<file path="config.mk">
export PLATFORM = asap7
export DESIGN_NAME = itmult_seq
export DESIGN_NICKNAME = d
export VERILOG_FILES = /design/src/rtl/itmult_seq_pkg.sv /design/src/rtl/op_fifo2.sv /design/src/rtl/itmult_seq.sv
export SDC_FILE = /design/constraint.sdc
export NUM_CORES = 1
export LEC_CHECK = 0
export BUFFER_PORTS_ARGS = -buffer_cell BUFx2_ASAP7_75t_R
export CAP_MARGIN = 30
export CORE_ASPECT_RATIO = 1.4
export CORE_MARGIN = 1.2
export CORE_UTILIZATION = 40
export CORNER = BC
export CTS_BUF_LIST = BUFx4_ASAP7_75t_R BUFx8_ASAP7_75t_R
export CTS_CLUSTER_DIAMETER = 15
export DETAILED_ROUTE_END_ITERATION = 10
export GPL_TIMING_DRIVEN = 1
export SLEW_MARGIN = 10
export SYNTH_ARGS = -nofsm -noshare
export SYNTH_HDL_FRONTEND = slang
export SYNTH_HIERARCHICAL = 1
export SYNTH_MINIMUM_KEEP_SIZE = 0
export SYNTH_SLANG_ARGS = --single-unit
</file>
<file path="constraint.sdc">
# times in ps, capacitances in fF
create_clock -name clk -period 290 [get_ports clk]
set_input_delay 14.5 -clock clk [delete_from_list [all_inputs] [get_ports clk]]
set_output_delay 14.5 -clock clk [all_outputs]
set_load 1 [all_outputs]
</file>
<file path="src/rtl/itmult_seq_pkg.sv">
// Shared constants for the itmult issue/collect sequencer.
// Latency: n/a (declarations only).
// Backpressure: n/a.
package itmult_seq_pkg;

    // Sequencer states; encodings are fixed so waveforms and debug taps read the same everywhere.
    typedef enum logic [1:0] {
        ST_IDLE = 2'd0,
        ST_LOAD = 2'd1,
        ST_RUN  = 2'd2,
        ST_DONE = 2'd3
    } seq_state_t;

    // Operand buffer depth. The buffer pointers are single bits, so this must stay at 2.
    localparam int OP_DEPTH = 2;

    // The RUN counter must reach SIZE+1 before the watchdog fires, with one bit of headroom.
    function automatic int run_cnt_w(input int size);
        return $clog2(size + 2) + 1;
    endfunction

endpackage

</file>
<file path="src/rtl/op_fifo2.sv">
// Two-entry operand FIFO with a fall-through path when empty.
// Latency: a push into an empty FIFO is visible on pop_dat in the same cycle.
// Backpressure: full is a decode of the registered count; the producer must not push while full.
//
// Ports: clk/reset (sync, active-high); push/push_dat write side; pop/pop_dat read side;
//        full/empty status, both derived from registered state only.
module op_fifo2 #(
    parameter int W     = 16,
    parameter int DEPTH = 2
) (
    input  logic         clk,
    input  logic         reset,
    input  logic         push,
    input  logic [W-1:0] push_dat,
    input  logic         pop,
    output logic [W-1:0] pop_dat,
    output logic         full,
    output logic         empty
);

    logic [W-1:0] mem_q [DEPTH];
    logic [W-1:0] mem_d [DEPTH];
    logic         wr_ptr_q, wr_ptr_d;
    logic         rd_ptr_q, rd_ptr_d;
    logic [1:0]   count_q, count_d;

    logic bypass;
    logic do_push;
    logic do_pop;

    assign empty = (count_q == 2'd0);
    assign full  = (count_q == 2'(DEPTH));

    // When empty, the incoming pair is handed straight through so the consumer
    // can start on the accept edge instead of one cycle later.
    assign pop_dat = empty ? push_dat : mem_q[rd_ptr_q];

    always_comb begin
        mem_d    = mem_q;
        wr_ptr_d = wr_ptr_q;
        rd_ptr_d = rd_ptr_q;
        count_d  = count_q;

        // A same-cycle push and pop on an empty FIFO never touches storage.
        bypass  = empty && push && pop;
        do_push = push && !bypass;
        do_pop  = pop && !empty;

        if (do_push) begin
            mem_d[wr_ptr_q] = push_dat;
            wr_ptr_d        = ~wr_ptr_q;
        end
        if (do_pop) begin
            rd_ptr_d = ~rd_ptr_q;
        end

        if (do_push && !do_pop) begin
            count_d = count_q + 2'd1;
        end else if (do_pop && !do_push) begin
            count_d = count_q - 2'd1;
        end
    end

    always_ff @(posedge clk) begin
        if (reset) begin
            mem_q    <= '{default: '0};
            wr_ptr_q <= 1'b0;
            rd_ptr_q <= 1'b0;
            count_q  <= 2'd0;
        end else begin
            mem_q    <= mem_d;
            wr_ptr_q <= wr_ptr_d;
            rd_ptr_q <= rd_ptr_d;
            count_q  <= count_d;
        end
    end

endmodule

</file>
<file path="src/rtl/itmult_seq.sv">
// Issue/collect sequencer around the iterative shift-add multiplier, with a RUN watchdog.
// Latency: out_valid rises SIZE+2 cycles after the operand pair is accepted.
// Backpressure: in_ready drops while two pairs are buffered; the result holds until out_ready.
//
// Ports: clk, reset (sync, active-high, shared with the multiplier);
//        in_valid/in_ready/in_a/in_b   operand pair input handshake;
//        mul_a/mul_b/mul_start         drive to the multiplier (start 0 = load/hold, 1 = shift);
//        mul_hm/mul_lm/mul_fin         product halves and done flag from the multiplier;
//        out_valid/out_ready/out_hi/out_lo  result handshake; err sticky watchdog flag.
module itmult_seq
    import itmult_seq_pkg::*;
#(
    parameter int SIZE  = 8,
    parameter int DEPTH = OP_DEPTH
) (
    input  logic            clk,
    input  logic            reset,
    input  logic            in_valid,
    output logic            in_ready,
    input  logic [SIZE-1:0] in_a,
    input  logic [SIZE-1:0] in_b,
    output logic [SIZE-1:0] mul_a,
    output logic [SIZE-1:0] mul_b,
    output logic            mul_start,
    input  logic [SIZE-1:0] mul_hm,
    input  logic [SIZE-1:0] mul_lm,
    input  logic            mul_fin,
    output logic            out_valid,
    input  logic            out_ready,
    output logic [SIZE-1:0] out_hi,
    output logic [SIZE-1:0] out_lo,
    output logic            err
);

    localparam int                CNT_W     = run_cnt_w(SIZE);
    localparam logic [CNT_W-1:0]  RUN_LIMIT = CNT_W'(SIZE + 1);

    seq_state_t         state_q, state_d;
    logic [2*SIZE-1:0]  op_q, op_d;       // {a, b} currently owned by the multiplier
    logic [2*SIZE-1:0]  res_q, res_d;     // {hi, lo} captured product
    logic [CNT_W-1:0]   run_cnt_q, run_cnt_d;
    logic               err_q, err_d;

    logic               push;
    logic               pop;
    logic               have_op;
    logic [2*SIZE-1:0]  fifo_dat;
    logic               fifo_full;
    logic               fifo_empty;

    op_fifo2 #(
        .W     (2 * SIZE),
        .DEPTH (DEPTH)
    ) u_op_fifo2 (
        .clk      (clk),
        .reset    (reset),
        .push     (push),
        .push_dat ({in_a, in_b}),
        .pop      (pop),
        .pop_dat  (fifo_dat),
        .full     (fifo_full),
        .empty    (fifo_empty)
    );

    // in_ready depends only on registered FIFO occupancy, never on in_valid.
    assign in_ready = !fifo_full;
    assign push     = in_valid && in_ready;
    // A pair arriving this cycle counts as available, via the FIFO fall-through.
    assign have_op  = !fifo_empty || push;

    assign mul_a  = op_q[2*SIZE-1:SIZE];
    assign mul_b  = op_q[SIZE-1:0];
    assign out_hi = res_q[2*SIZE-1:SIZE];
    assign out_lo = res_q[SIZE-1:0];
    assign err    = err_q;

    always_comb begin
        state_d   = state_q;
        op_d      = op_q;
        res_d     = res_q;
        run_cnt_d = run_cnt_q;
        err_d     = err_q;
        pop       = 1'b0;
        mul_start = 1'b0;
        out_valid = 1'b0;

        unique case (state_q)
            ST_IDLE: begin
                if (have_op) begin
                    pop     = 1'b1;
                    op_d    = fifo_dat;
                    state_d = ST_LOAD;
                end
            end
            ST_LOAD: begin
                // One cycle with start low lets the multiplier latch b and arm its counter.
                run_cnt_d = '0;
                state_d   = ST_RUN;
            end
            ST_RUN: begin
                mul_start = 1'b1;
                if (mul_fin) begin
                    // The multiplier shifts once more on this edge; the product is already taken.
                    res_d   = {mul_hm, mul_lm};
                    state_d = ST_DONE;
                end else if (run_cnt_q == RUN_LIMIT) begin
                    err_d   = 1'b1;
                    state_d = ST_IDLE;
                end else begin
                    run_cnt_d = run_cnt_q + 1'b1;
                end
            end
            ST_DONE: begin
                out_valid = 1'b1;
                if (out_ready) begin
                    if (have_op) begin
                        pop     = 1'b1;
                        op_d    = fifo_dat;
                        state_d = ST_LOAD;
                    end else begin
                        state_d = ST_IDLE;
                    end
                end
            end
            default: begin
                state_d = ST_IDLE;
            end
        endcase
    end

    always_ff @(posedge clk) begin
        if (reset) begin
            state_q   <= ST_IDLE;
            op_q      <= '0;
            res_q     <= '0;
            run_cnt_q <= '0;
            err_q     <= 1'b0;
        end else begin
            state_q   <= state_d;
            op_q      <= op_d;
            res_q     <= res_d;
            run_cnt_q <= run_cnt_d;
            err_q     <= err_d;
        end
    end

endmodule

</file>
==> reports/metrics.cfg, run 1 <==
[yosys]
synth-main-ff-cell = DFFHQNx1
avgSynthCellArea_um2 = 0.132
yosys.area_share.simple_pct = 17.0
synthCells = 412
synthArstFlopShare_pct = 0
synthesis.nets = 449
synthXorXnorAreaFrac_pct = 0.295
yosys_warnings = 33
synth_comb_area_leader = compound AO/OA/AOI/OAI gates
synth.distinct_cells = 29
ys_ff_latch = 76
ys_seq_area_share_pct = 40.7
synth_compound_area_share_pct = 30.6
synthAdderAreaFrac_pct = 0
syn_area_um2 = 54.4

[power_and_ir_drop]
power_mw = 1.31
ir_worst_vdd_v = 0.00412
powerDensity_mw_per_mm2 = 19300
leakage_nw = 38.1

[global_routing]
use_m2_pct = 15.3
grt_max_degree = 37
m3_usage_pct = 13.5
grt_first_pass_wirelength_um = 1800
grt_pass1_vias = 3970
overflow = 0
grt_use_total_pct = 6.79
grt-busiest-layer = M2
m4_usage_pct = 1.85

[worst_setup_path]
crit_fanout = 32
r2r_slack_ps = 30
required_ps = 331
crit_arrival_ps = 301
critical_path_class = reg -> reg
start_kind = flop
crit_path_end_kind = flop

[placed_design]
post-place-cells = 565
gp_congestion = 0.535
place.detailed.hpwl_um = 735
portBuffers = 72

[clocking]
cts.sinks = 76
root_buffer = BUFx4
clock_path_buffers = 2
htree_num_levels = 3
clk_latency_ps = 48
cts_tree = done
clk_pin_slew_ps = 21
cts_buffers = 9
post-cts-setup-buffers = 0

[route]
first_iter_violations = 87
num_vias = 4006
dr_wl_m3_um = 525
wire_per_inst_um = 1.68
wirelength_um = 1090
ant_nets = 0
dr_wl_m4_um = 63
routedLengthm2_um = 456
drc = 0
first_pass_iters = 3
routed_via_density = 6.19

[cells_and_area]
multi_input_area_um2 = 26.2
final_nets = 579
drive_gt1_share_pct = 45.9
nFillCells = 723
register_area_um2 = 22.2
mostFrequentLayoutCell = BUFx2
stdcell_count = 647
area_growth_pct = 24.1
final_cell_mix = BUFx2, DFFHQNx1, NAND2x1
diodes = 0

[worst_hold_path]
min_path_type = in -> reg

[sta]
fmax_ghz = 3.84
tightestPinTransition_ps = 96.2
fin_skew_ps = 2.99
post-route-period-util_pct = 89.8
setup_viol = 0
fin_crit_ps = 260
relSlewSlack_pct = 69.9
slew_viol_final = 0
final_hold_viol_count = 0
grt_setup_unrepaired = false

[floorplan]
start_util_pct = 41.2
core_area_um2 = 132
die-area_um2 = 199
die_h_um = 16.2
rows = 50
fp.dieW_um = 12.3
io_pins = 73

[status]
status = finished, final reports clean

[flow_run]
cap_violations = 0

==> synth_stat cells, types with 2 or more instances <==
cell type	instances	area [µm²]
DFFHQNx1	76	22.2
BUFx6f	5	0.729
BUFx3	5	0.437
AND4x1	3	0.306
BUFx12f	2	0.525
AND2x2	5	0.437
AO21x1	20	1.75
OA211x2	66	7.70
OR3x1	8	0.700
AOI211x1	32	5.60
OR4x1	4	0.408
AOI21x1	4	0.467
NAND2x1	69	6.04
NOR2x1	3	0.262
OA21x2	4	0.408
INVx1	67	2.93
OAI21x1	5	0.583
AND3x1	5	0.437
BUFx2	19	1.39
==> sequential cells by signal, summed over array words and instances (netlist names), 2 cells and up <==
signal / count
state_q: 2
u_op_fifo2/count_q: 2
u_op_fifo2/mem_q: 32
res_q: 16
run_cnt_q: 5
op_q: 16
==> cells by family after synthesis <==
group / after synthesis
AOI/OAI and AO/OA: 132
xor gates and xnor gates: 1
buffers and inverters: 100
DFF: 76
and+or+nand+nor: 103
==> worst paths after layout <==
check	endpoint	from	cells after the start
worst max-delay path	u_op_fifo2/mem_q[27]	u_op_fifo2/count_q[0]	10
worst min-delay path	err	mul_fin	4
worst max register to register	u_op_fifo2/mem_q[27]	u_op_fifo2/count_q[0]	10
worst min register to register	op_q[1]	op_q[1]	1
==> critical path, stage by stage, from the launching register on <==
cell	delay, ps
DFFHQNx2	56
NAND2x2	11
INVx3	20
OA21x2	22
AO21x1	23
INVx6	9
AND3x4	22
OR3x2	25
BUFx6f	21
NAND2x1	13
OA211x2	20
==> metal layers <==
layer	part of all wire (%)	vias to the layer above
M1	-	1667
M2	42	2129
M3	48	166
M4	5.8	44
M5	3.7	0
M6	0	0
M7	0	-
==> metrics by stage <==
step	util (%)	hold slack (ps)	setup slack, ps	area [µm²]	TNS, ps
after global routing	51.2	3.07	22.9	67.5	0
final	51.2	4.23	29.7	67.5	0
after global placement	46.1	37.0	36.3	60.9	0
after floorplan	-	25.6	-6.11	55.1	-140
after CTS	51.2	2.25	35.5	67.5	0
after detailed placement	46.1	37.1	33.0	60.9	0
==> repair_timing <==
item / 4_1_cts / 5_1_grt
hold buffers: 66 / 0
hold endpoints to repair: 65 / 0
gates resized for setup: 0 / 0
==> power by group <==
group	switching [mW]	internal [mW]
Combinational	0.241	0.226
Clock	0.168	0.0949
Sequential	0.0583	0.517
==> area by class of cell <==
type	instances	share of cell area, %
clock buffers	9	1.36
inverters	68	4.55
clock inverters	7	1.40
multi-input cells	236	38.9
repair buffers	151	16.7
well taps	100	4.32
flip-flops and latches	76	32.9
(Power assumes the default switching activity.)
==> inputs of run 2 (changes only) <==
--- a/config.mk
+++ b/config.mk
@@ -5,6 +5,7 @@
 export SDC_FILE = /design/constraint.sdc
 export NUM_CORES = 1
 export LEC_CHECK = 0
+export ABC_AREA = 1
 export BUFFER_PORTS_ARGS = -buffer_cell BUFx2_ASAP7_75t_R
 export CAP_MARGIN = 30
 export CORE_ASPECT_RATIO = 1.4
@@ -12,7 +13,6 @@
 export CORE_UTILIZATION = 40
 export CORNER = BC
 export CTS_BUF_LIST = BUFx4_ASAP7_75t_R BUFx8_ASAP7_75t_R
-export CTS_CLUSTER_DIAMETER = 15
 export DETAILED_ROUTE_END_ITERATION = 10
 export GPL_TIMING_DRIVEN = 1
 export SLEW_MARGIN = 10
==> run 2 against run 1 <==
Effect of this change: global-route usage increased by 0.33 points; worst hold slack got worse by 1.7 ps; synthesized area increased by 12%; sequential share of layout area decreased by 2.8 points; combinational power increased by 85%; critical path type unchanged; register-to-register slack improved by 2 ps; clock power decreased by 5%; total power increased by 33%.
==> reports/metrics.cfg, run 2 <==
[status]
status = finished, final reports clean

[sta]
fmax_ghz = 3.87  ; +0.65%
relSlewSlack_pct = 58.5  ; -11 points
grt_setup_unrepaired = false
fin_skew_ps = 3.05  ; +0.0651 ps
tightestPinTransition_ps = 133  ; +36.7 ps
setup_tns_ps = 0  ; unchanged
fin_crit_ps = 259  ; -1.69 ps
final_hold_viol_count = 0  ; unchanged
slew_viol_final = 0  ; unchanged
fin_hold_ws_ps = 2.53  ; -1.70 ps
setup_ws_ps = 31.4  ; +1.69 ps
setup_viol = 0  ; unchanged
post-route-period-util_pct = 89.2  ; -0.58 points

[yosys]
yosysMostFrequentCell = INVx1
avgSynthCellArea_um2 = 0.124  ; -6.1%
synthCells = 492  ; +19%
yosys_warnings = 33  ; unchanged
syn_area_um2 = 61.0  ; +12%
synthesis.nets = 529  ; +18%
yosys-top-cells-area = DFFHQNx1, OAI21x1, AOI21x1
synth_top_cell_area_share_pct = 36.3  ; -4.4 points
yosys.area.top_type = DFFHQNx1
synth.distinct_cells = 24  ; -17%
synth-main-ff-cell = DFFHQNx1
synth_common_cells = INVx1, DFFHQNx1, OAI21x1
ys_seq_area_share_pct = 36.3  ; -4.4 points
ys_ff_latch = 76  ; unchanged
synthArstFlopShare_pct = 0  ; unchanged

[clocking]
root_buffer = BUFx4
post-cts-setup-buffers = 0  ; unchanged
clock_path_buffers = 2  ; unchanged
ctsResizeCount = 0  ; unchanged
htree_num_levels = 3  ; unchanged
cts.sinks = 76  ; unchanged
clk_pin_slew_ps = 20  ; about the same
clk_latency_ps = 47  ; about the same
cts_buffers = 9  ; unchanged
cts_tree = done

[power_and_ir_drop]
seqPwrFrac_pct = 35.9  ; -8.1 points
p_clk_share_pct = 14.4  ; -5.8 points
powerDensity_mw_per_mm2 = 23700  ; +22%
p_int_mw = 1.01  ; +21%
ir_worst_vdd_v = 0.00670  ; +63%
combPwrFrac_pct = 49.7  ; +14 points
p_sw_share_pct = 41.8  ; +6.0 points
p_switching_mw = 0.729  ; +56%
leakage_nw = 42.8  ; +12%
power_mw = 1.74  ; +33%

[cells_and_area]
final_nets = 657  ; +13%
drive_gt1_share_pct = 39.6  ; -6.3 points
final_cell_mix = BUFx2, INVx1, DFFHQNx1
mostFrequentLayoutCell = BUFx2
area_growth_pct = 20.8
stdcell_area_um2 = 73.7  ; +9.1%
regMostFlops = u_op_fifo2/mem_q
diodes = 0  ; unchanged
fin_util_pct = 49.7  ; -1.5 points
nFillCells = 827  ; +14%
largest_reg_flops = 32  ; unchanged
stdcell_count = 730  ; +13%
top_regs = u_op_fifo2/mem_q (32), op_q (16), res_q (16)

[route]
ant_nets = 0  ; unchanged
first_iter_violations = 38  ; -56%
first_pass_iters = 2  ; -1
routed_via_density = 6.00  ; -3.2%
num_vias = 4377  ; +9.3%
drc = 0  ; unchanged
wire_per_inst_um = 1.67  ; -0.35%
wirelength_um = 1220  ; +12%

[floorplan]
rows = 53  ; +6.0%
fp.dieW_um = 12.8  ; +4.7%
io_pins = 73  ; unchanged
core_area_um2 = 148  ; +12%
start_util_pct = 41.1  ; -0.13 points
die-area_um2 = 218  ; +10%
die_h_um = 17.0  ; +5.0%

[placed_design]
dpl_cell_area_um2 = 67.3  ; +11%
post-place-ws_ps = 28.6  ; -4.44 ps
portBuffers = 72  ; unchanged
gp_congestion = 0.542  ; +1.3%
place.detailed.hpwl_um = 836  ; +14%
post-place-cells = 648  ; +15%

[worst_setup_path]
crit_fanout = 17  ; -47%
cpMostUsedCell = AOI21x1
worstPathCellList = INVx1 > NOR2x1 > INVx2 > AOI21x1 > AOI21x1 > INVx2 > OAI21x1 > NOR2x2 > NAND2x1 > AOI21x1
start_kind = flop
required_ps = 332  ; about the same
crit_arrival_ps = 301  ; about the same
critical_path_class = reg -> reg
critPathSlowestCell = DFFHQNx1
critPathMaxStageDelay_ps = 58  ; +2 ps
rr_worst_depth = 10  ; unchanged
crit_path_end_kind = flop

[global_routing]
grt_max_degree = 38  ; +2.7%
grt_pass1_vias = 4415  ; +11%
grt-busiest-layer = M3
m4_usage_pct = 2.70  ; +0.85 points
grt_use_total_pct = 7.13  ; +0.33 points
use_m2_pct = 14.6  ; -0.70 points
grt_first_pass_wirelength_um = 2040  ; +13%
m3_usage_pct = 15.1  ; +1.6 points
overflow = 0  ; unchanged

[worst_hold_path]
whs_path_depth = 4  ; unchanged
min_path_type = in -> reg

[flow_run]
cap_violations = 0  ; unchanged

-- run 2: cell count changes in the layout (fill, tap and decap cells not counted), sizes merged, moves of 13 or more --
cell,delta
OAI21,+68
AOI21,+58
OA21,+32
NOR2,+14
OA211,-66
OA22,+16
AO21,-17
NAND2,-31
AOI211,-31
INV,+32
AND2,+13
-- run 2: repair_timing --
action,in CTS,in global routing
setup endpoints to repair,0,0
endpoints found under the hold margin,69,0
hold buffers,67,0
-- run 2: path summary, 6_finish.rpt --
check,end,slack [ps],from
setup reg to reg,u_op_fifo2/mem_q[9],31,u_op_fifo2/count_q[0]
hold / removal,res_q[1],3,mul_lm[1]
hold reg to reg,u_op_fifo2/mem_q[29],44,u_op_fifo2/mem_q[29]
setup / recovery,u_op_fifo2/mem_q[9],31,u_op_fifo2/count_q[0]
-- run 2: layer usage --
metal	wire, µm	up-vias	share of wire (%)
M4	95	49	7.8
M3	617	180	51
M2	470	2323	38
M1	-	1825	-
M5	38	0	3.1
M6	0	0	0
M7	0	-	0
-- run 2: cell type report --
class	instances	area (µm²)	area share, %
Clock buffer	11	1.20	1.62
Clock inverter	4	0.306	0.416
Inverter	102	4.59	6.23
Multi-Input combinational cell	283	31.3	42.5
Sequential cell	76	22.2	30.1
Tap cell	106	3.09	4.20
Timing Repair Buffer	148	11.0	14.9
-- run 2: cell families after synthesis --
family,after synthesis,share of synthesized area (%)
compound gates,191,36.4
buf+inv,133,12.3
simple gates,91,14.7
flops,76,36.3
xor+xnor,1,0.263
-- run 2: worst max-delay path, delay by kind of cell, from the launching register on --
kind	cells	cell delay [ps]
AOI/OAI and AO/OA	4	62
DFF	1	58
buffers and inverters	3	49
and+or+nand+nor	3	81
-- run 2: power groups by stage --
stage	logic, mW	clock network, mW	registers (mW)
global placement	0.845	0	0.642
floorplan	0.768	0	0.617
detailed placement	0.851	0	0.643
finish	0.866	0.251	0.625
global route	0.913	0.266	0.631
CTS	0.874	0.256	0.626
==> inputs of run 3 (changes only) <==
--- a/config.mk
+++ b/config.mk
@@ -15,6 +15,7 @@
 export CTS_BUF_LIST = BUFx4_ASAP7_75t_R BUFx8_ASAP7_75t_R
 export DETAILED_ROUTE_END_ITERATION = 10
 export GPL_TIMING_DRIVEN = 1
+export PLACE_DENSITY = 0.67
 export SLEW_MARGIN = 10
 export SYNTH_ARGS = -nofsm -noshare
 export SYNTH_HDL_FRONTEND = slang
==> run 3 against run 2 <==
Effect of this change: flip-flop and latch count did not move; global-route usage fell by 0.15 points; fmax rose by 0.88%; total power rose by 0.55%; clock skew fell by 0.070 ps; cell area barely moved; setup slack improved by 2.2 ps; clock power rose by 4%; final cell count fell by 0.14%; wire length fell by 2.5%; largest power group unchanged.
==> reports/metrics.cfg, run 3 (same netlist as run 2, synthesis figures left out) <==
[status]
status = finished, final reports clean

[clocking]
cts_buffers = 9  ; unchanged
clk_pin_slew_ps = 18  ; -2 ps
root_buffer = BUFx4
clock_path_buffers = 2  ; unchanged
htree_num_levels = 3  ; unchanged
ctsResizeCount = 0  ; unchanged
post-cts-setup-buffers = 0  ; unchanged
cts.sinks = 76  ; unchanged
hold_buffers = 65  ; -3.0%
cts_tree = done
clk_latency_ps = 47  ; about the same

[floorplan]
rows = 53  ; unchanged
fp.dieW_um = 12.8  ; unchanged
start_util_pct = 41.1  ; unchanged
core_area_um2 = 148  ; unchanged
die_h_um = 17.0  ; unchanged
io_pins = 73  ; unchanged
die-area_um2 = 218  ; unchanged

[route]
ant_nets = 0  ; unchanged
wirelength_um = 1190  ; -2.5%
wire_per_inst_um = 1.63  ; -2.3%
drc = 0  ; unchanged
num_vias = 4308  ; -1.6%
first_iter_violations = 55  ; +45%
first_pass_iters = 4  ; +2
routed_via_density = 5.91  ; -1.4%

[sta]
final_hold_viol_count = 0  ; unchanged
setup_viol = 0  ; unchanged
fin_crit_ps = 256  ; -2.25 ps
tightestPinTransition_ps = 113  ; -20.3 ps
post-route-period-util_pct = 88.4  ; -0.77 points
relSlewSlack_pct = 64.8  ; +6.4 points
setup_ws_ps = 33.6  ; +2.25 ps
setup_tns_ps = 0  ; unchanged
slew_viol_final = 0  ; unchanged
grt_setup_unrepaired = false
fmax_ghz = 3.90  ; +0.88%
fin_skew_ps = 2.98  ; -0.0698 ps

[global_routing]
grt_max_degree = 38  ; unchanged
grt_first_pass_wirelength_um = 1990  ; -2.6%
overflow = 0  ; unchanged
grt_pass1_vias = 4364  ; -1.2%
grt_use_total_pct = 6.97  ; -0.15 points

[worst_setup_path]
r2r_slack_ps = 34  ; +2 ps
critPathSlowestCell = BUFx3
required_ps = 326  ; -6 ps
critPathMaxStageDelay_ps = 48  ; -10 ps
crit_path_end_kind = flop
crit_buf_inv = 3  ; unchanged
critical_path_class = reg -> reg
timing.rr.start = u_op_fifo2/count_q[0]
crit_fanout = 34  ; +17
crit_family = buffers and inverters
worstPathCellList = INVx1 > NOR2x1 > INVx2 > AOI21x1 > AOI21x1 > BUFx3 > NOR2x1 > AOI21x1 > NAND2x1 > AOI21x1
cpMostUsedCell = AOI21x1
crit_arrival_ps = 293  ; -8 ps
rr_worst_depth = 10  ; unchanged
worstReg2RegEnd = u_op_fifo2/count_q[0]
start_kind = flop

[cells_and_area]
final_cell_mix = BUFx2, INVx1, DFFHQNx1
stdcell_count = 729  ; -0.14%
final_nets = 656  ; -0.15%
mostFrequentLayoutCell = BUFx2
regMostFlops = u_op_fifo2/mem_q
diodes = 0  ; unchanged
largest_reg_flops = 32  ; unchanged
drive_gt1_share_pct = 39.5  ; -0.097 points
nFillCells = 787  ; -4.8%
area_growth_pct = 20.8  ; about the same
top_regs = u_op_fifo2/mem_q (32), op_q (16), res_q (16)
multi_input_area_um2 = 31.3  ; unchanged
stdcell_area_um2 = 73.7  ; about the same
register_area_um2 = 22.2  ; unchanged

[power_and_ir_drop]
powerDensity_mw_per_mm2 = 23800  ; +0.53%
leakage_nw = 42.9  ; +0.22%
ir_worst_vdd_v = 0.00753  ; +12%

[placed_design]
portBuffers = 72  ; unchanged
post-place-ws_ps = 35.4  ; +6.84 ps
post-place-cells = 649  ; +0.15%
gp_congestion = 0.556  ; +2.6%
place.detailed.hpwl_um = 852  ; +2.0%
dpl_cell_area_um2 = 67.3  ; about the same

[worst_hold_path]
hold_end = state_q[1]
whs_path_depth = 5  ; +1
min_path_type = in -> reg
min_from = out_ready

[flow_run]
cap_violations = 0  ; unchanged

[run 3: cell count changes in the layout (fill, tap and decap cells not counted)]
cell	previous run	this run
BUFx3	8	10
INVx2	6	5
BUFx6f	1	0
INVx5	1	0
INVx4	0	3
INVx3	4	2
BUFx2	139	137
BUFx8	1	2
[run 3: cell type report]
class                   count  area share (%)
clock inverters             3           0.356
inverters                 102            6.23
repair buffers            147            14.7
well taps                 106            4.19
flip-flops and latches     76            30.1
clock buffers              12            1.86
multi-input cells         283            42.5
[run 3: through the flow]
step	hold slack, ps	power (mW)	utilization, %
finish	3.77	1.75	49.7
global route	0.856	1.82	49.7
CTS	1.96	1.76	49.7
detailed placement	31.6	1.49	45.4
global placement	31.6	1.48	45.4
floorplan	9.23	1.39	-
[run 3: worst max-delay path by stage]
stage / startpoint / to / slack, ps / cells after the start
4_1_cts: u_op_fifo2/count_q[0] / u_op_fifo2/count_q[0] / 33 / 10
6_report: u_op_fifo2/count_q[0] / u_op_fifo2/count_q[0] / 34 / 10
3_5_place_dp: u_op_fifo2/count_q[0] / u_op_fifo2/count_q[0] / 35 / 10
2_1_floorplan: u_op_fifo2/count_q[0] / u_op_fifo2/mem_q[0] / 2 / 14
3_3_place_gp: u_op_fifo2/count_q[0] / u_op_fifo2/count_q[0] / 43 / 10
5_1_grt: u_op_fifo2/count_q[0] / u_op_fifo2/count_q[0] / 21 / 10
[run 3: per-layer routing]
layer	wire [µm]	vias up	track usage, %
M5	40	0	2.17
M6	0	0	0
M3	632	161	15.3
M4	94	56	2.94
M2	425	2268	13.3
M7	0	-	0
M1	-	1823	-
[run 3: worst min-delay path: cells and delay by family]
family,cells,cell delay (ps)
AOI/OAI and AO/OA,1,8
buffers and inverters,1,11
and+or+nand+nor,3,29
[run 3: power by group]
| group | internal [mW] | total (mW) | switching [mW] |
|---|---|---|---|
| logic | 0.341 | 0.865 | 0.524 |
| clock network | 0.119 | 0.262 | 0.143 |
| registers | 0.567 | 0.625 | 0.0581 |
| total | 1.03 | 1.75 | 0.725 |
